[src/rtl/axis_packer_if.sv]
// Bus bundle for axis_packer: narrow pixel stream in, wide chunk stream out.
// The slave modport is the packer's view; master is the surrounding environment.
interface axis_packer_if #(
  parameter int unsigned IN_W  = 16,
  parameter int unsigned OUT_W = 128
);
  localparam int unsigned RATIO = OUT_W / IN_W;

  logic             pixel_tvalid;
  logic             pixel_tready;
  logic [IN_W-1:0]  pixel_tdata;
  logic             pixel_tlast;

  logic             chunk_tvalid;
  logic             chunk_tready;
  logic [OUT_W-1:0] chunk_tdata;
  logic [RATIO-1:0] chunk_tkeep;
  logic             chunk_tlast;

  modport slave (
    input  pixel_tvalid, pixel_tdata, pixel_tlast, chunk_tready,
    output pixel_tready, chunk_tvalid, chunk_tdata, chunk_tkeep, chunk_tlast
  );

  modport master (
    output pixel_tvalid, pixel_tdata, pixel_tlast, chunk_tready,
    input  pixel_tready, chunk_tvalid, chunk_tdata, chunk_tkeep, chunk_tlast
  );
endinterface

[src/rtl/axis_packer.sv]
// Packs IN_W-bit words LSB-first into OUT_W-bit chunks, with early close on tlast
// or on an explicit flush; one-entry output register decoupled from assembly.
module axis_packer #(
  parameter int unsigned IN_W          = 16,
  parameter int unsigned OUT_W         = 128,
  parameter bit          FLUSH_ON_LAST = 1'b1
) (
  input  logic          clk,
  input  logic          rst,
  axis_packer_if.slave  axis,
  input  logic          flush,
  output logic [31:0]   chunk_count
);
  localparam int unsigned RATIO = OUT_W / IN_W;
  localparam int unsigned CW    = $clog2(RATIO);
  localparam logic [CW-1:0] FillMax = CW'(RATIO - 1);

  logic [OUT_W-1:0] asm_q, asm_d, asm_ins;
  logic [CW-1:0]    fill_q, fill_d;
  logic             asm_last_q, asm_last_d, last_ins;
  logic             pend_q, pend_d;
  logic             out_valid_q, out_valid_d;
  logic [OUT_W-1:0] out_data_q, out_data_d;
  logic [RATIO-1:0] out_keep_q, out_keep_d;
  logic             out_last_q, out_last_d;
  logic [31:0]      count_q, count_d;

  logic        out_free, would_close, ready, accept, close_word, close_flush;
  int unsigned fill_n;

  function automatic logic [RATIO-1:0] keep_mask(input int unsigned n);
    logic [RATIO-1:0] m;
    for (int unsigned k = 0; k < RATIO; k++) m[k] = (k < n);
    return m;
  endfunction

  always_comb begin
    out_free    = !out_valid_q || axis.chunk_tready;
    would_close = (fill_q == FillMax) || (FLUSH_ON_LAST && axis.pixel_tlast);
    // A word that would close a chunk needs somewhere to land this cycle.
    ready       = !rst && !pend_q && (out_free || !would_close);
    accept      = axis.pixel_tvalid && ready;
    close_word  = accept && would_close;
    close_flush = pend_q && (fill_q != '0) && out_free;
    fill_n      = 32'(fill_q);

    asm_ins = asm_q;
    if (accept) asm_ins[fill_n*IN_W +: IN_W] = axis.pixel_tdata;
    last_ins = asm_last_q || (accept && axis.pixel_tlast);

    asm_d       = asm_ins;
    fill_d      = fill_q;
    asm_last_d  = last_ins;
    out_valid_d = out_valid_q;
    out_data_d  = out_data_q;
    out_keep_d  = out_keep_q;
    out_last_d  = out_last_q;

    if (accept) fill_d = fill_q + 1'b1;
    if (out_valid_q && axis.chunk_tready) out_valid_d = 1'b0;

    if (close_word || close_flush) begin
      out_valid_d = 1'b1;
      out_data_d  = asm_ins;
      out_keep_d  = keep_mask(close_word ? fill_n + 1 : fill_n);
      out_last_d  = last_ins;
      asm_d       = '0;
      fill_d      = '0;
      asm_last_d  = 1'b0;
    end

    // An empty assembly at flush time retires the request without emitting.
    pend_d  = (pend_q && !((fill_q == '0) || close_flush)) || flush;
    count_d = count_q + 32'(out_valid_q && axis.chunk_tready);
  end

  always_ff @(posedge clk) begin
    if (rst) begin
      asm_q       <= '0;
      fill_q      <= '0;
      asm_last_q  <= 1'b0;
      pend_q      <= 1'b0;
      out_valid_q <= 1'b0;
      out_data_q  <= '0;
      out_keep_q  <= '0;
      out_last_q  <= 1'b0;
      count_q     <= '0;
    end else begin
      asm_q       <= asm_d;
      fill_q      <= fill_d;
      asm_last_q  <= asm_last_d;
      pend_q      <= pend_d;
      out_valid_q <= out_valid_d;
      out_data_q  <= out_data_d;
      out_keep_q  <= out_keep_d;
      out_last_q  <= out_last_d;
      count_q     <= count_d;
    end
  end

  assign axis.pixel_tready = ready;
  assign axis.chunk_tvalid = out_valid_q;
  assign axis.chunk_tdata  = out_data_q;
  assign axis.chunk_tkeep  = out_keep_q;
  assign axis.chunk_tlast  = out_last_q;
  assign chunk_count       = count_q;
endmodule

[src/flat_wrapper.sv]
// flat-port wrapper written by rule: the top's interface ports become plain ports
module axis_packer_flat 
#(
  parameter int unsigned IN_W          = 16,
  parameter int unsigned OUT_W         = 128,
  parameter bit          FLUSH_ON_LAST = 1'b1
)
  (clk, rst, flush, chunk_count, axis_pixel_tvalid, axis_pixel_tdata, axis_pixel_tlast, axis_chunk_tready, axis_pixel_tready, axis_chunk_tvalid, axis_chunk_tdata, axis_chunk_tkeep, axis_chunk_tlast);
  axis_packer_if #(.IN_W(IN_W), .OUT_W(OUT_W)) axis_i ();
  input  logic clk;
  input  logic rst;
  input  logic flush;
  output logic [31:0] chunk_count;
  input wire logic [$bits(axis_i.pixel_tvalid)-1:0] axis_pixel_tvalid;
  input wire logic [$bits(axis_i.pixel_tdata)-1:0] axis_pixel_tdata;
  input wire logic [$bits(axis_i.pixel_tlast)-1:0] axis_pixel_tlast;
  input wire logic [$bits(axis_i.chunk_tready)-1:0] axis_chunk_tready;
  output wire logic [$bits(axis_i.pixel_tready)-1:0] axis_pixel_tready;
  output wire logic [$bits(axis_i.chunk_tvalid)-1:0] axis_chunk_tvalid;
  output wire logic [$bits(axis_i.chunk_tdata)-1:0] axis_chunk_tdata;
  output wire logic [$bits(axis_i.chunk_tkeep)-1:0] axis_chunk_tkeep;
  output wire logic [$bits(axis_i.chunk_tlast)-1:0] axis_chunk_tlast;
  assign axis_i.pixel_tvalid = axis_pixel_tvalid;
  assign axis_i.pixel_tdata = axis_pixel_tdata;
  assign axis_i.pixel_tlast = axis_pixel_tlast;
  assign axis_i.chunk_tready = axis_chunk_tready;
  assign axis_pixel_tready = axis_i.pixel_tready;
  assign axis_chunk_tvalid = axis_i.chunk_tvalid;
  assign axis_chunk_tdata = axis_i.chunk_tdata;
  assign axis_chunk_tkeep = axis_i.chunk_tkeep;
  assign axis_chunk_tlast = axis_i.chunk_tlast;
  axis_packer #(.IN_W(IN_W), .OUT_W(OUT_W), .FLUSH_ON_LAST(FLUSH_ON_LAST)) u_core (.clk(clk), .rst(rst), .axis(axis_i), .flush(flush), .chunk_count(chunk_count));
endmodule
[config.mk]
export PLATFORM = ihp-sg13g2
export DESIGN_NAME = axis_packer_flat
export DESIGN_NICKNAME = d
export VERILOG_FILES = /design/src/rtl/axis_packer_if.sv /design/src/rtl/axis_packer.sv /design/src/flat_wrapper.sv
export SDC_FILE = /design/constraint.sdc
export NUM_CORES = 1
export LEC_CHECK = 0
export BUFFER_PORTS_ARGS = -buffer_cell sg13g2_buf_2
export CAP_MARGIN = 5
export CORE_UTILIZATION = 30
export DETAILED_ROUTE_END_ITERATION = 7
export GPL_TIMING_DRIVEN = 0
export HOLD_SLACK_MARGIN = 0.06
export PLACE_DENSITY = 0.58
export SETUP_SLACK_MARGIN = 0.3
export SLEW_MARGIN = 20
export SYNTH_ARGS = -nofsm -noshare
export SYNTH_HDL_FRONTEND = slang
export SYNTH_SLANG_ARGS = --single-unit
[constraint.sdc]
create_clock -name clk -period 1.4 [get_ports clk]
set_input_delay 0.07 -clock clk [delete_from_list [all_inputs] [get_ports clk]]
set_output_delay 0.07 -clock clk [all_outputs]
set_load 0.03 [all_outputs]
[ihp-sg13g2_excerpts/config.mk]
# Some lines of ihp-sg13g2/config.mk
# A value set with ?= is a default, which the design's own settings replace.
export DONT_USE_CELLS += \
sg13g2_lgcp_1 \
sg13g2_sighold \
sg13g2_slgcp_1 \
sg13g2_dfrbp_2
export IO_PLACER_V ?= Metal2
export IO_PLACER_H ?= Metal3
export MIN_ROUTING_LAYER    ?= Metal2
export MAX_ROUTING_LAYER    ?= Metal5
[ihp-sg13g2_excerpts/tech.lef]
# Some lines of ihp-sg13g2/lef/sg13g2_tech.lef
LAYER Metal1
  TYPE ROUTING ;
  DIRECTION HORIZONTAL ;
  PITCH 0.42 ;
  WIDTH 0.16 ;
END Metal1
LAYER Metal2
  TYPE ROUTING ;
  DIRECTION VERTICAL ;
  PITCH 0.48 ;
  WIDTH 0.20 ;
END Metal2
LAYER Metal3
  TYPE ROUTING ;
  DIRECTION HORIZONTAL ;
  PITCH 0.42 ;
  WIDTH 0.20 ;
END Metal3
LAYER Metal4
  TYPE ROUTING ;
  DIRECTION VERTICAL ;
  PITCH 0.48 ;
  WIDTH 0.20 ;
END Metal4
LAYER Metal5
  TYPE ROUTING ;
  DIRECTION HORIZONTAL ;
  PITCH 0.42 ;
  WIDTH 0.20 ;
END Metal5
# Some lines of ihp-sg13g2/lef/sg13g2_stdcell.lef
SITE CoreSite
  CLASS CORE ;
  SIZE 0.48 BY 3.78 ;
END CoreSite
[ihp-sg13g2_excerpts/setRC.tcl]
# Some lines of ihp-sg13g2/setRC.tcl
# kohm/um and pF/um, for estimates until the routed wires are extracted.
set_layer_rc -layer Metal2 -resistance 2.53519E-03 -capacitance 1.69121E-04
set_layer_rc -layer Metal3 -resistance 1.54329E-03 -capacitance 1.82832E-04
set_layer_rc -layer Metal4 -resistance 6.31424E-04 -capacitance 1.66454E-04
set_layer_rc -layer Metal5 -resistance 6.84051E-04 -capacitance 8.57431E-05
set_wire_rc -signal -resistance 2.07259E-03 -capacitance 1.73072E-04
set_wire_rc -clock -resistance 2.48603E-03 -capacitance 1.44812E-04
[ihp-sg13g2_excerpts/cells.lib]
/* Excerpt of the cell library that the flow read, with its values unchanged. Cells: for some kinds
   of gate, the type with the most total area after synthesis of run 1. Some cells of the worst
   setup path after layout of run 1 are included. Some of that path's arcs have their delay table,
   with only the index points near the path's slews and loads. Of an arc's conditions, only those
   that set its delay on the path are kept. The other tables are samples, cut to their first index
   points. Other cells, attributes and tables are omitted. */
/* ihp-sg13g2/lib/sg13g2_stdcell_typ_1p20V_25C.lib */
library (sg13g2_stdcell_typ_1p20V_25C) {
  delay_model : table_lookup;
  capacitive_load_unit (1,pf);
  leakage_power_unit : "1pW";
  time_unit : "1ns";
  voltage_unit : "1V";
  input_threshold_pct_fall : 50;
  input_threshold_pct_rise : 50;
  nom_temperature : 25;
  nom_voltage : 1.2;
  output_threshold_pct_fall : 50;
  output_threshold_pct_rise : 50;
  slew_lower_threshold_pct_fall : 20;
  slew_lower_threshold_pct_rise : 20;
  slew_upper_threshold_pct_fall : 80;
  slew_upper_threshold_pct_rise : 80;
  operating_conditions (sg13g2_stdcell_typ_1p20V_25C) {
    process : 1;
    temperature : 25;
    voltage : 1.2;
  }
  power_lut_template (POWER_7x7ds1) {
    variable_1 : input_transition_time;
    variable_2 : total_output_net_capacitance;
  }
  lu_table_template (TIMING_DELAY_7x7ds1) {
    variable_1 : input_net_transition;
    variable_2 : total_output_net_capacitance;
  }
  power_lut_template (passive_POWER_7x1ds1) {
    variable_1 : input_transition_time;
  }
  cell (sg13g2_a21o_1) {
    area : 12.7008;
    pin (X) {
      direction : "output";
      function : "((A1*A2)+B1)";
      timing () {
        related_pin : "B1";
        timing_sense : positive_unate;
        timing_type : combinational;
        when : "(A1 * !A2)";
        cell_fall (TIMING_DELAY_7x7ds1) {
          index_1 ("0.0186, 0.0966");
          index_2 ("0.001, 0.0234, 0.039");
          values ( \
            "0.0901402, 0.154753, 0.190701", \
            "0.12255, 0.187535, 0.223801" \
          );
        }
      }
    }
    pin (A1) {
      direction : "input";
      capacitance : 0.00271758;
    }
    pin (A2) {
      direction : "input";
      capacitance : 0.00280734;
    }
    pin (B1) {
      direction : "input";
      capacitance : 0.00263163;
    }
  }
  cell (sg13g2_a21oi_1) {
    area : 9.072;
    cell_leakage_power : 114.477;
    pin (Y) {
      direction : "output";
      function : "!((A1*A2)+B1)";
    }
    pin (A1) {
      direction : "input";
      capacitance : 0.00301392;
    }
    pin (A2) {
      direction : "input";
      capacitance : 0.00304949;
    }
    pin (B1) {
      direction : "input";
      capacitance : 0.00287829;
    }
  }
  cell (sg13g2_and2_1) {
    area : 9.072;
    pin (X) {
      direction : "output";
      function : "(A*B)";
      timing () {
        related_pin : "A";
        timing_sense : positive_unate;
        timing_type : combinational;
        cell_rise (TIMING_DELAY_7x7ds1) {
          index_1 ("0.0186, 0.0966, 0.174");
          index_2 ("0.001, 0.0234");
          values ( \
            "0.0662975, 0.135082", \
            "0.0984872, 0.168245", \
            "0.119611, 0.190195" \
          );
        }
      }
    }
    pin (A) {
      direction : "input";
      capacitance : 0.00254256;
    }
    pin (B) {
      direction : "input";
      capacitance : 0.00253612;
    }
  }
  cell (sg13g2_buf_8) {
    area : 23.5872;
    pin (X) {
      direction : "output";
      function : "A";
      timing () {
        related_pin : "A";
        timing_sense : positive_unate;
        timing_type : combinational;
        cell_rise (TIMING_DELAY_7x7ds1) {
          index_1 ("0.0186, 0.0966, 0.174");
          index_2 ("0.001, 0.1872, 0.312");
          values ( \
            "0.0558704, 0.128711, 0.172578", \
            "0.0936785, 0.167695, 0.211413", \
            "0.118276, 0.194256, 0.23788" \
          );
        }
      }
    }
    pin (A) {
      direction : "input";
      capacitance : 0.00856578;
    }
  }
  cell (sg13g2_dfrbpq_1) {
    area : 48.9888;
    cell_leakage_power : 510.516;
    pin (Q) {
      direction : "output";
      function : "IQ";
      timing () {
        related_pin : "CLK";
        timing_sense : non_unate;
        timing_type : rising_edge;
        cell_fall (TIMING_DELAY_7x7ds1) {
          index_1 ("0.0186, 0.0966");
          index_2 ("0.001, 0.0234");
          values ( \
            "0.154285, 0.209118", \
            "0.191894, 0.246853" \
          );
        }
      }
    }
    pin (CLK) {
      direction : "input";
      capacitance : 0.00276968;
      internal_power () {
        rise_power (passive_POWER_7x1ds1) {
          index_1 ("0.0186, 0.0966, 0.174");
          values ( \
            "0.0110468, 0.0106605, 0.0106869" \
          );
        }
      }
    }
    pin (D) {
      direction : "input";
      capacitance : 0.00141962;
    }
    pin (RESET_B) {
      direction : "input";
      capacitance : 0.00508666;
    }
    ff (IQ,IQN) {
      clear : "RESET_B'";
      clocked_on : "CLK";
      next_state : "D";
    }
  }
  cell (sg13g2_mux2_1) {
    area : 18.144;
    cell_leakage_power : 246.339;
    pin (X) {
      direction : "output";
      function : "(!S*A0)+(S*A1)";
      internal_power () {
        related_pin : "S";
        rise_power (POWER_7x7ds1) {
          index_1 ("0.0186, 0.0966, 0.174");
          index_2 ("0.001, 0.0234");
          values ( \
            "0.00907677, 0.00945737", \
            "0.00898543, 0.00934673", \
            "0.00895423, 0.00924473" \
          );
        }
      }
    }
    pin (A0) {
      direction : "input";
      capacitance : 0.00278055;
    }
    pin (A1) {
      direction : "input";
      capacitance : 0.00288461;
    }
    pin (S) {
      direction : "input";
      capacitance : 0.00505031;
    }
  }
  cell (sg13g2_nor2_1) {
    area : 7.2576;
    cell_leakage_power : 82.9235;
    pin (Y) {
      direction : "output";
      function : "!(A+B)";
    }
    pin (A) {
      direction : "input";
      capacitance : 0.00304068;
    }
    pin (B) {
      direction : "input";
      capacitance : 0.00291906;
    }
  }
  cell (sg13g2_nor2_2) {
    area : 10.8864;
    pin (Y) {
      direction : "output";
      function : "!(A+B)";
      timing () {
        related_pin : "B";
        timing_sense : negative_unate;
        timing_type : combinational;
        cell_rise (TIMING_DELAY_7x7ds1) {
          index_1 ("0.0186, 0.0966");
          index_2 ("0.001, 0.0234, 0.039");
          values ( \
            "0.0310609, 0.0993172, 0.144975", \
            "0.0515849, 0.133242, 0.179925" \
          );
        }
      }
    }
    pin (A) {
      direction : "input";
      capacitance : 0.00580332;
    }
    pin (B) {
      direction : "input";
      capacitance : 0.00560432;
    }
  }
  cell (sg13g2_nor3_2) {
    area : 16.3296;
    pin (Y) {
      direction : "output";
      function : "!(A+B+C)";
      timing () {
        related_pin : "A";
        timing_sense : negative_unate;
        timing_type : combinational;
        cell_rise (TIMING_DELAY_7x7ds1) {
          index_1 ("0.0186, 0.0966");
          index_2 ("0.001, 0.0468, 0.078");
          values ( \
            "0.0698204, 0.274513, 0.411829", \
            "0.0948904, 0.301871, 0.439684" \
          );
        }
      }
    }
    pin (A) {
      direction : "input";
      capacitance : 0.00575969;
    }
    pin (B) {
      direction : "input";
      capacitance : 0.0057518;
    }
    pin (C) {
      direction : "input";
      capacitance : 0.00557185;
    }
  }
  cell (sg13g2_o21ai_1) {
    area : 9.072;
    cell_leakage_power : 126.64;
    pin (Y) {
      direction : "output";
      function : "!((A1+A2)*B1)";
    }
    pin (A1) {
      direction : "input";
      capacitance : 0.00337155;
    }
    pin (A2) {
      direction : "input";
      capacitance : 0.0033406;
    }
    pin (B1) {
      direction : "input";
      capacitance : 0.00320963;
    }
  }
}
Yosys cells after proc, flatten, opt, wreduce, memory -nomap -nowiden
Index checks and enable logic that the tools add are counted.
{"block": "totals", "register_bits": 303, "input_bits": 22, "output_inout_bits": 171, "elab_cells": 54}
{"block": "op_classes", "n_addsub": 4, "order_cmp": 8, "n_eq_ne": 1, "shifts": 2, "n_mux": 5, "n_reduce_logical": 25}
{"cell": "$bwmux W128", "n": 1}
{"cell": "$lt A3 B32 Y1 const A", "n": 4}
{"cell": "$mux W128", "n": 1}
{"cell": "$shift A16 B34 Y128 const A", "n": 1}
{"cell": "$shiftx A16 B34 Y128", "n": 1}
{"cell": "$lt A1 B32 Y1 const A", "n": 2}
{"cell": "$lt A2 B32 Y1 const A", "n": 2}
{"cell": "$neg A7 Y34", "n": 1}
{"cell": "$add A32 B1 Y32", "n": 1}
{"cell": "$mux W32", "n": 1}
{"cell": "$logic_and A1 B1 Y1", "n": 9}
{"cell": "$logic_or A1 B1 Y1", "n": 7}
{"cell": "$logic_not A1 Y1", "n": 5}
{"cell": "$add A3 B1 Y4 const B", "n": 1}
{"cell": "$add A3 B1 Y3 const B", "n": 1}
{"cell": "$eq A3 B3 Y1 const B", "n": 1}
{"cell": "$logic_not A3 Y1", "n": 1}
{"cell": "$reduce_bool A3 Y1", "n": 1}
{"cell": "$mux W1", "n": 2}
{"cell": "$reduce_bool A2 Y1", "n": 1}
{"cell": "$reduce_or A2 Y1", "n": 1}

Longest topological paths before layout
Gate-level depths: netlist of run 1.
{"block": "depth", "word_depth": 9, "mapped_depth": 10}

Least setup slack after synthesis of run 1
No wires, ideal clock.
{"block": "synth_path", "path_kind": "register -> register", "start": "reg u_core.out_valid_q, in the netlist u_core.axis.chunk_tvalid", "end": "reg u_core.count_q[19], in the netlist u_core.chunk_count[19]", "arrival_time_ns": 1.214, "t_required_ns": 1.279, "path_slack_ns": 0.065, "path_stages_with_launch": 9, "synth_period_minus_slack_ns": 1.335, "path_cell_list": "dfrbpq_1 > buf_8 > nand4_1 > buf_4 > nor4_2 > buf_8 > nand3_1 > xor2_1 > nor2_2"}
{"block": "synth_via", "elab_chain_cells": 2}
{"element": "from (decl)", "line_no": "axis_packer.sv:22", "source": "logic out_valid_q, out_valid_d;"}
{"element": "from (signal assigned)", "line_no": "axis_packer.sv:93", "source": "out_valid_q <= out_valid_d;"}
{"element": "$logic_and A1 B1 Y1", "line_no": "axis_packer.sv:74", "source": "count_d = count_q + 32'(out_valid_q && axis.chunk_tready);"}
{"element": "$add A32 B1 Y32", "line_no": "axis_packer.sv:74"}
{"element": "to (signal assigned)", "line_no": "axis_packer.sv:97", "source": "count_q <= count_d;"}
{"element": "to (decl)", "line_no": "axis_packer.sv:26", "source": "logic [31:0] count_q, count_d;"}
No other way between the ends.
A chain may end at the register's enable or synchronous reset.

Final worst setup path of run 1
{"block": "layout_path", "start": "reg u_core.fill_q[2]", "end": "reg u_core.asm_q[104]"}
{"block": "layout_via", "elab_chain_cells": 9, "elab_cells_between_ends": 17, "cone_classes": "1 x add/sub; 1 x eq/ne; 2 x shift; 2 x mux; 11 x reduce/logical"}
{"element": "from (decl)", "line_no": "axis_packer.sv:19", "source": "logic [CW-1:0] fill_q, fill_d;"}
{"element": "from (signal assigned)", "line_no": "axis_packer.sv:90", "source": "fill_q <= fill_d;"}
{"element": "branches (longest 9 deep; another with $neg A7 Y34)"}
{"element": "to (signal assigned)", "line_no": "axis_packer.sv:89", "source": "asm_q <= asm_d;"}
{"element": "to (decl)", "line_no": "axis_packer.sv:18", "source": "logic [OUT_W-1:0] asm_q, asm_d, asm_ins;"}
Parallel ways; which one is timed is not known.

The excerpt's cells in the synthesized netlist of run 1
{"lib_cell": "dfrbpq_1", "n": 303, "total_area_um2": 14843.6}
{"lib_cell": "mux2_1", "n": 112, "total_area_um2": 2032.1}
{"lib_cell": "nor2_1", "n": 230, "total_area_um2": 1669.2}
{"lib_cell": "o21ai_1", "n": 137, "total_area_um2": 1242.9}
{"lib_cell": "a21oi_1", "n": 87, "total_area_um2": 789.3}
{"lib_cell": "and2_1", "n": 73, "total_area_um2": 662.3}
{"lib_cell": "buf_8", "n": 22, "total_area_um2": 518.9}
{"lib_cell": "nor2_2", "n": 7, "total_area_um2": 76.2}
{"lib_cell": "a21o_1", "n": 4, "total_area_um2": 50.8}
{"lib_cell": "nor3_2", "n": 1, "total_area_um2": 16.3}
{"lib_cell": "other types (20)", "n": 292, "total_area_um2": 2676.2}
{"lib_cell": "total", "n": 1268, "total_area_um2": 24577.9}

Cell delays on the worst setup path of the routed design of run 1
Extracted parasitics: loads include the wires, and delays are computed at the effective capacitance, not at the whole load.
{"block": "layout_launch", "path_kind": "register -> register", "launch_clock_arrival_ns": 0.2707}
{"lib_cell": "dfrbpq_1", "arc": "CLK->Q", "edge_in_out": "rise->fall", "wire_delay_in_ns": 0.0000, "input_transition_ns": 0.0270, "fanout": 1, "load_cap_pF": 0.0111, "cell_delay_ns": 0.1829, "t_out_ns": 0.4536}
{"lib_cell": "buf_8", "arc": "A->X", "edge_in_out": "fall->fall", "wire_delay_in_ns": 0.0001, "input_transition_ns": 0.0424, "fanout": 2, "load_cap_pF": 0.0205, "cell_delay_ns": 0.0813, "t_out_ns": 0.5350}
{"lib_cell": "buf_16", "arc": "A->X", "edge_in_out": "fall->fall", "wire_delay_in_ns": 0.0001, "input_transition_ns": 0.0237, "fanout": 5, "load_cap_pF": 0.0263, "cell_delay_ns": 0.0700, "t_out_ns": 0.6051}
{"lib_cell": "nor3_2", "arc": "A->Y", "edge_in_out": "fall->rise", "wire_delay_in_ns": 0.0006, "input_transition_ns": 0.0210, "fanout": 2, "load_cap_pF": 0.0170, "cell_delay_ns": 0.1420, "t_out_ns": 0.7476}
{"lib_cell": "nor3_2", "arc": "C->Y", "edge_in_out": "rise->fall", "wire_delay_in_ns": 0.0002, "input_transition_ns": 0.1386, "fanout": 2, "load_cap_pF": 0.0070, "cell_delay_ns": 0.0613, "t_out_ns": 0.8091}
{"lib_cell": "a21o_1", "arc": "B1->X", "edge_in_out": "fall->fall", "wire_delay_in_ns": 0.0000, "input_transition_ns": 0.0406, "fanout": 1, "load_cap_pF": 0.0171, "cell_delay_ns": 0.1456, "t_out_ns": 0.9548}
{"lib_cell": "buf_8", "arc": "A->X", "edge_in_out": "fall->fall", "wire_delay_in_ns": 0.0003, "input_transition_ns": 0.0687, "fanout": 2, "load_cap_pF": 0.0259, "cell_delay_ns": 0.0956, "t_out_ns": 1.0508}
{"lib_cell": "buf_16", "arc": "A->X", "edge_in_out": "fall->fall", "wire_delay_in_ns": 0.0006, "input_transition_ns": 0.0264, "fanout": 5, "load_cap_pF": 0.0444, "cell_delay_ns": 0.0744, "t_out_ns": 1.1257}
{"lib_cell": "nor2_2", "arc": "B->Y", "edge_in_out": "fall->rise", "wire_delay_in_ns": 0.0006, "input_transition_ns": 0.0241, "fanout": 1, "load_cap_pF": 0.0104, "cell_delay_ns": 0.0616, "t_out_ns": 1.1879}
{"lib_cell": "buf_8", "arc": "A->X", "edge_in_out": "rise->rise", "wire_delay_in_ns": 0.0001, "input_transition_ns": 0.0620, "fanout": 4, "load_cap_pF": 0.0418, "cell_delay_ns": 0.0927, "t_out_ns": 1.2807}
{"lib_cell": "buf_16", "arc": "A->X", "edge_in_out": "rise->rise", "wire_delay_in_ns": 0.0011, "input_transition_ns": 0.0346, "fanout": 2, "load_cap_pF": 0.0253, "cell_delay_ns": 0.0685, "t_out_ns": 1.3502}
{"lib_cell": "buf_16", "arc": "A->X", "edge_in_out": "rise->rise", "wire_delay_in_ns": 0.0005, "input_transition_ns": 0.0209, "fanout": 4, "load_cap_pF": 0.0653, "cell_delay_ns": 0.0696, "t_out_ns": 1.4203}
{"lib_cell": "buf_16", "arc": "A->X", "edge_in_out": "rise->rise", "wire_delay_in_ns": 0.0002, "input_transition_ns": 0.0292, "fanout": 3, "load_cap_pF": 0.0548, "cell_delay_ns": 0.0715, "t_out_ns": 1.4921}
{"lib_cell": "buf_16", "arc": "A->X", "edge_in_out": "rise->rise", "wire_delay_in_ns": 0.0011, "input_transition_ns": 0.0273, "fanout": 8, "load_cap_pF": 0.0352, "cell_delay_ns": 0.0668, "t_out_ns": 1.5600}
{"lib_cell": "and2_1", "arc": "A->X", "edge_in_out": "rise->rise", "wire_delay_in_ns": 0.0006, "input_transition_ns": 0.0228, "fanout": 1, "load_cap_pF": 0.0043, "cell_delay_ns": 0.0780, "t_out_ns": 1.6386}
{"block": "layout_path_end", "arrival_time_ns": 1.6387, "t_required_ns": 1.5488, "path_slack_ns": -0.0899}

==> results of run 1 <==
worst register-to-register path, stage delays in order, from the launching register on:
cell and delay (ns):
dfrbpq_1 0.18, buf_8 0.08, buf_16 0.07, nor3_2 0.14
nor3_2 0.06, a21o_1 0.15, buf_8 0.10, buf_16 0.07
nor2_2 0.06, buf_8 0.09, buf_16 0.07, buf_16 0.07
buf_16 0.07, buf_16 0.07, and2_1 0.08
Yosys cell counts, types with 6 or more instances:
cell / count
dfrbpq_1: 303
nor2_1: 230
o21ai_1: 137
mux2_1: 112
a21oi_1: 87
inv_1: 76
and2_1: 73
buf_2: 29
nor3_1: 29
buf_1: 26
xor2_1: 25
buf_8: 22
buf_4: 21
nand3_1: 20
nand2_1: 19
nand4_1: 18
xnor2_1: 8
nor2_2: 7
nor2b_1: 6
power by group through the flow:
stage                     logic (W)  clock network (W)  registers, W
after CTS                   0.00190            0.00789        0.0122
final                       0.00203            0.00779        0.0122
after global routing        0.00218            0.00822        0.0122
after floorplan            0.000670                  0        0.0125
after global placement      0.00137                  0        0.0123
after detailed placement    0.00144                  0        0.0123
registers in the layout, indices dropped and copies added (netlist names):
| name | flops |
|---|---|
| u_core.chunk_count | 32 |
| u_core.asm_q | 128 |
| u_core.fill_q | 3 |
| u_core.axis.chunk_tvalid | 1 |
| u_core.axis.chunk_tdata | 128 |
| u_core.pend_q | 1 |
| u_core.axis.chunk_tlast | 1 |
| u_core.axis.chunk_tkeep | 8 |
| u_core.asm_last_q | 1 |
final timing paths:
path	startpoint	end	slack, ns	depth (start not counted)
setup / recovery	u_core.fill_q[2]$_SDFFE_PP0P_	u_core.asm_q[104]$_SDFF_PP0_	-0.09	14
hold / removal	rst	u_core.axis.chunk_tkeep[3]$_SDFFE_PP0P_	0.15	4
setup reg to reg	u_core.fill_q[2]$_SDFFE_PP0P_	u_core.asm_q[104]$_SDFF_PP0_	-0.09	14
hold reg to reg	u_core.asm_last_q$_SDFF_PP0_	u_core.asm_last_q$_SDFF_PP0_	0.29	2
layer usage:
metal / vias up / global-route usage (%) / part of all wire (%)
Metal1: 5624 / - / -
Metal4: 0 / 0.140 / 1.5
Metal5: - / 0 / 0
Metal3: 112 / 12.2 / 43
Metal2: 4746 / 19.2 / 56
through the flow:
stage | setup TNS, ns | total power (W) | utilization, % | worst slack, ns
global route | -19.37 | 0.0226 | 45.4 | -0.147
CTS | -6.27 | 0.0220 | 44.0 | -0.0926
finish | -8.10 | 0.0220 | 45.4 | -0.0899
global placement | -0.124 | 0.0137 | 36.2 | -0.0311
detailed placement | -183.63 | 0.0137 | 36.9 | -1.31
floorplan | 0 | 0.0131 | - | 0.185
repair_timing:
item	4_1_cts	5_1_grt
endpoints found under the setup margin	297	301
hold buffers	5	0
endpoints found under the hold margin	5	0
pin swaps	95	51
resized for setup	362	102
setup buffers	85	32
area by class of cell:
cell class	instances	area, um2
tie	303	2200
clock buffer	49	2220
inverter	76	415
sequential	303	14900
multi-input combinational	790	8640
fill	4622	44200
timing repair buffer	387	5960
clock inverter	1	5.44
buffer	98	2490
kinds of logic after synthesis:
family                    after synthesis  synth area share, %
AOI/OAI and AO/OA                     229                 8.53
xor gates and xnor gates               33                 1.95
buffers and inverters                 174                 6.87
DFF                                   303                 60.4
muxes                                 112                 8.27
other                                   1               0.0295
and+or+nand+nor                       416                 14.0
==> metrics, run 1 <==
status finished with violations; failing checks negative setup slack; antenna violations before repair 0; worst hold path type in2reg; Period minus WS final 1.49 ns; sequential fraction of the synthesis area 60.4%; Die W 321 um; worst skew pair latency 0.27 ns; antenna viol nets, final 0; wire length on Metal3 26400 um; critical path startpoint category flop; power density over the cells 598 nW/um2; GRT Overall Usage 7.72%; CTS buffer count 47; number of buffers added on ports 188; Lkg Pwr 3100 nW; CTS tree done; Layout area overhead 49.7%; dpl cells 1835; Sw Share 17.4%; Vias/cell 5.22; RSZ-0062 raised after global routing true; kind of critical path reg2reg; Sink Count 303; top cells by area, synth dfrbpq_1 60%, mux2_1 8.3%, nor2_1 6.8%; critical path's top delay family buffers and inverters; clock skew 0.00798 ns; Worst path max stage delay 0.18 ns; share of layout cells above drive strength 1 30.1%; share of the synthesized area in the top cell type 60.4%; drt drc 0; Req. time, crit path 1.55 ns; Slew headroom 88.1%; Seq pwr share 55.4%; max-fanout violation count 0; Metal2 WL 34600 um; syn avg cell area 19.4 um2; number of distinct library cells after synthesis 30; Mapped Cells 1268; largest net degree at the start of global routing 9; I/O Pins 193; Initial DRC Count 429; crit share post-route 106%; First-pass DRT Iterations 4; placed cell area 29900 um2; number of global-route vias before repair 11200; Setup violations, final 193; Metal4 Routed Length 903 um; sw power 0.00383 W; placer congestion estimate 0.495; Hold WS 0.152 ns; starting density of the core 30.4%; Wirelength per Cell 30.9 um; H-tree depth 3; first-pass GRT wire length 88600 um; combinational cell fraction of total power 9.2%; synth warn 1; Root Driver buf_16; Layout Nets 2028; crit end category flop; Die H 321 um; Setup WS post-layout -0.0899 ns; gr ovfl total 0; maxcap violations 0; Vias 10500; most used cell, CP buf_16; clk buf depth 3; synthesized area 24600 um2; CP max FO 8; Layout Cells excl Fill 2007; commonest non-fill, non-tap cell in the layout tiehi; worst-margin pin slew 0.297 ns; # diodes 0; Well Taps 0; Buf/Inv on CP 9; worst-case vdd ir drop 0.0129 V; final HPWL from detailed placement 44800 um; Worst-path clk slew 0.03 ns; Yosys top cell by area dfrbpq_1; Achievable Freq 0.671 GHz; Internal 0.0182 W; clock power share 35.4%; fin area 36800 um2; CP Cell Sequence buf_8 > buf_16 > nor3_2 > nor3_2 > a21o_1 > buf_8 > buf_16 > nor2_2 > buf_8 > buf_16 > buf_16 > buf_16 > buf_16 > and2_1; Slew Limit Fails 0; final wirelength 61900 um; most frequent cells in the layout 303 x tiehi, 290 x dfrbpq_1, 219 x buf_2, 166 x nor2_1, 137 x o21ai_1; FP Rows 75; Fin. Hold Viols 0; Top FF cell, synth dfrbpq_1; Core ar. 81000 um2; synthesized flop and latch total 303; CP max-delay cell dfrbpq_1; crit path DAT 1.64 ns; DIE AREA 103000 um2
Power figures use the tool's default switching activity.
==> run 2, diff against run 1 <==
--- a/config.mk
+++ b/config.mk
@@ -9,7 +9,6 @@
 export CAP_MARGIN = 5
 export CORE_UTILIZATION = 30
 export DETAILED_ROUTE_END_ITERATION = 7
-export GPL_TIMING_DRIVEN = 0
 export HOLD_SLACK_MARGIN = 0.06
 export PLACE_DENSITY = 0.58
 export SETUP_SLACK_MARGIN = 0.3
==> metrics, run 2 (synthesis gave the netlist of run 1 again) <==
Period minus WS final 1.28 ns; Well Taps 0; CP Cell Sequence and3_1 > or2_1 > a21o_2 > buf_1 > nor2_2 > buf_8 > buf_16 > buf_8 > and2_1; GRT Overall Usage 6.86%; FP Rows 75; crit end category flop; critical path's top delay family simple AND/OR/NAND/NOR gates; commonest non-fill, non-tap cell in the layout tiehi; Slew Limit Fails 0; clock skew 0.00813 ns; Die H 321 um; worst-case vdd ir drop 0.00746 V; drt drc 0; Hold WS 0.102 ns; crit path DAT 1.43 ns; Worst-path clk slew 0.03 ns; dpl cells 1829; DIE AREA 103000 um2; H-tree depth 3; placed cell area 29300 um2; power density over the cells 618 nW/um2; placer congestion estimate 0.492; Layout Cells excl Fill 1976; CP max-delay cell dfrbpq_2; final HPWL from detailed placement 41300 um; maxcap violations 0; Worst path max stage delay 0.20 ns; status completed; worst hold path type in2reg; fill cell count 4802; Vias/cell 5.15; CTS buffer count 47; most used cell, CP buf_8; Sink Count 303; number of buffers added on ports 192; First-pass DRT Iterations 4; CTS tree done; crit share post-route 91.2%; Fin. Hold Viols 0; Layout Nets 1997; Wirelength per Cell 28.4 um; CP max FO 7; Layout area overhead 42.5%; Setup violations, final 0; Core ar. 81000 um2; antenna violations before repair 0; RSZ-0062 raised after global routing true; Vias 10200; Buf/Inv on CP 4; # diodes 0; worst-margin pin slew 0.247 ns; Req. time, crit path 1.55 ns; antenna viol nets, final 0; worst skew pair latency 0.27 ns; gr ovfl total 0; Achievable Freq 0.783 GHz; Die W 321 um; Lkg Pwr 3140 nW; most frequent cells in the layout 303 x tiehi, 287 x dfrbpq_1, 221 x buf_2, 137 x o21ai_1, 125 x nor2_1; Slew headroom 90.1%; kind of critical path reg2reg; Initial DRC Count 407; fin area 35000 um2; final wirelength 56100 um; I/O Pins 193; first-pass GRT wire length 80000 um; largest net degree at the start of global routing 9; Root Driver buf_16; number of global-route vias before repair 10600; clk buf depth 3; critical path startpoint category flop; Design Power 0.0216 W; starting density of the core 30.4%; max-fanout violation count 0; share of layout cells above drive strength 1 32.7%
## run 2: per-stage QoR
step / util, % / setup slack (ns) / setup TNS [ns]
after global placement: 36.2 / -0.0335 / -0.117
after global routing: 43.3 / 0.0482 / 0
after detailed placement: 36.2 / -0.0372 / -0.545
final: 43.3 / 0.123 / 0
after floorplan: - / 0.185 / 0
after CTS: 39.9 / 0.121 / 0
## run 2: path summary, 6_finish.rpt
check,from,endpoint,slack (ns),cells after the start
setup / recovery,u_core.fill_q[0]$_SDFFE_PP0P_,u_core.asm_q[72]$_SDFF_PP0_,0.12,9
hold / removal,axis_chunk_tready,u_core.chunk_count[0]$_SDFF_PP0_,0.10,4
setup reg to reg,u_core.fill_q[0]$_SDFFE_PP0P_,u_core.asm_q[72]$_SDFF_PP0_,0.12,9
hold reg to reg,u_core.axis.chunk_tkeep[0]$_SDFFE_PP0P_,u_core.axis.chunk_tkeep[0]$_SDFFE_PP0P_,0.29,2
## run 2: cell type report
cell class,instances,area [um2],share of cell area (%)
Clock buffer,49,2220,6.35
Clock inverter,1,5.44,0.0155
Inverter,76,415,1.19
Multi-Input combinational cell,790,8980,25.6
Sequential cell,303,14900,42.5
Tie cell,303,2200,6.28
Timing Repair Buffer,454,6330,18.1
## run 2: power by group
group,switching (W),internal (W),total [W]
Clock,0.00261,0.00509,0.00771
Sequential,0.0000989,0.0121,0.0122
Combinational,0.000974,0.000762,0.00174
Total,0.00368,0.0179,0.0216
## run 2: worst register-to-register path, stage by stage, from the launching register on
cell and delay, ns:
dfrbpq_2 0.20, and3_1 0.10, or2_1 0.12, a21o_2 0.16
buf_1 0.08, nor2_2 0.12, buf_8 0.13, buf_16 0.08
buf_8 0.07, and2_1 0.08
## run 2: what timing repair did
item	4_1_cts	5_1_grt
endpoints found under the setup margin	294	296
gates resized for setup	69	320
hold buffers	4	0
endpoints found under the hold margin	4	0
setup buffers	30	63
pin swaps	16	154
## run 2: per-layer routing
metal	wire [um]	vias to the layer above	GRT usage (%)	share of wire, %
Metal4	772	2	0	1.4
Metal1	-	5551	-	-
Metal3	24400	85	11.2	44
Metal5	9	-	0	0.016
Metal2	30900	4541	16.8	55
==> run 3, diff against run 2 <==
--- a/config.mk
+++ b/config.mk
@@ -7,10 +7,10 @@
 export LEC_CHECK = 0
 export BUFFER_PORTS_ARGS = -buffer_cell sg13g2_buf_2
 export CAP_MARGIN = 5
-export CORE_UTILIZATION = 30
+export CORE_UTILIZATION = 57
 export DETAILED_ROUTE_END_ITERATION = 7
 export HOLD_SLACK_MARGIN = 0.06
-export PLACE_DENSITY = 0.58
+export PLACE_DENSITY = 0.92
 export SETUP_SLACK_MARGIN = 0.3
 export SLEW_MARGIN = 20
 export SYNTH_ARGS = -nofsm -noshare
==> metrics, run 3 (synthesis gave the netlist of run 1 again) <==
Layout area overhead 44.4%; GRT Overall Usage 14.5%; share of layout cells above drive strength 1 34.7%; crit path from u_core.fill_q[0]$_SDFFE_PP0P_; FP Rows 54; DIE AREA 58900 um2; Sink Count 303; Lkg Pwr 824 nW; final wirelength 72900 um; Slew headroom 90.8%; first-pass GRT wire length 95700 um; status finished with violations; placer congestion estimate 0.542; antenna violations before repair 0; drt drc 0; worst setup path endpoint u_core.axis.chunk_tdata[27]$_SDFFE_PP0P_; Vias 12700; RR Endpoint u_core.axis.chunk_tdata[27]$_SDFFE_PP0P_; Layout Nets 1998; Initial DRC Count 1193; Vias/cell 6.40; hold path start axis_pixel_tdata[11]; commonest non-fill, non-tap cell in the layout tiehi; number of buffers added on ports 192; CTS tree done; gr ovfl total 0; Worst path max stage delay 0.21 ns; First-pass DRT Iterations 5; most used cell, CP buf_16; critical path startpoint category flop; Fin. Hold Viols 0; Achievable Freq 0.706 GHz; worst-case vdd ir drop 0.0104 V; max-fanout violation count 0; Die W 243 um; Slew Limit Fails 0; crit path DAT 1.58 ns; Design Power 0.0215 W; clk buf depth 3; # diodes 0; Well Taps 0; Setup violations, final 1; power density over the cells 606 nW/um2; Core Util, Final 83.8%; RSZ-0062 raised after global routing true; most frequent cells in the layout 303 x tiehi, 289 x dfrbpq_1, 225 x buf_2, 152 x nor2_2, 137 x o21ai_1; Period minus WS final 1.42 ns; worst-margin pin slew 0.231 ns; number of global-route vias before repair 11800; FF-to-FF Start u_core.fill_q[0]$_SDFFE_PP0P_; Place WS -0.0538 ns; worst skew pair latency 0.32 ns; CTS buffer count 47; final HPWL from detailed placement 40000 um; failing checks negative setup slack; worst hold path type in2reg; crit end category flop; Wirelength per Cell 36.9 um; antenna viol nets, final 0; Setup WS post-layout -0.0160 ns; kind of critical path reg2reg; Root Driver buf_8; clock skew 0.0192 ns; starting density of the core 58.1%; depth of the most critical reg-to-reg path 9; FF-to-FF setup slack -0.02 ns; H-tree depth 3; maxcap violations 0; CP Cell Sequence and3_1 > or2_1 > a21o_2 > buf_16 > buf_16 > buf_16 > buf_16 > o21ai_1 > a21oi_1; crit share post-route 101%; CP max FO 8; Die H 243 um; I/O Pins 193; Worst-path clk slew 0.03 ns; CP max-delay cell dfrbpq_2; Core ar. 42300 um2; largest net degree at the start of global routing 9; Req. time, crit path 1.57 ns
run 3: cell types whose count changed in the layout (fill, tap and decap cells not counted), moves of 7 or more:
cell / change
nor2_1: -40
nor2_2: +40
a21oi_1: +21
a21oi_2: -21
mux2_1: -17
mux2_2: +17
buf_1: -13
buf_16: +9
buf_8: +9
buf_4: -7
run 3: through the flow:
step,setup TNS [ns],hold slack (ns),cells,cell area [um2]
finish,-0.0160,0.125,1977,35500
global placement,0,0.267,1814,28800
global route,-0.0645,0.106,1977,35500
CTS,0,0.114,1935,34000
floorplan,0,0.185,1570,27600
detailed placement,-0.830,0.269,1815,28800
run 3: how the worst min path moves through the flow:
stage / to / slack [ns] / depth (start not counted)
after detailed placement: u_core.pend_q$_SDFF_PP0_ / 0.27 / 3
after floorplan: u_core.pend_q$_SDFF_PP0_ / 0.18 / 2
after global placement: u_core.pend_q$_SDFF_PP0_ / 0.27 / 3
final: u_core.asm_q[11]$_SDFF_PP0_ / 0.12 / 3
after global routing: u_core.asm_q[11]$_SDFF_PP0_ / 0.11 / 3
after CTS: u_core.asm_q[106]$_SDFF_PP0_ / 0.11 / 3
run 3: power by group:
group / switching, W / total (W) / internal [W]
registers: 0.000121 / 0.0122 / 0.0121
clock network: 0.00269 / 0.00731 / 0.00461
logic: 0.00112 / 0.00198 / 0.000857
total: 0.00394 / 0.0215 / 0.0176
run 3: cell type report:
class	instances	area, um2
Timing Repair Buffer	455	6970
Clock inverter	1	5.44
Fill cell	1171	6850
Tie cell	303	2200
Sequential cell	303	14900
Multi-Input combinational cell	790	9000
Inverter	76	415
Clock buffer	49	2030
run 3: routing by layer:
layer   wire length, um  global-route usage (%)  vias up
Metal1                -                       -     5545
Metal2            37900                    39.7     6135
Metal3            26200                    18.7      970
Metal4             8820                    1.82        4
Metal5                8                       0        -
run 3: repair_timing:
item                                    4_1_cts  5_1_grt
endpoints found under the setup margin      295      297
setup buffers                                67       42
endpoints found under the hold margin         4        0
pin swaps                                   112      116
resized for setup                           359      176
hold buffers                                  3        0
run 3: worst max-delay path, delay by kind of cell (launching register included):
| family | cells | cell delay [ns] |
|---|---|---|
| buf+inv | 4 | 0.34 |
| simple gates | 2 | 0.25 |
| flops | 1 | 0.21 |
| compound gates | 3 | 0.45 |
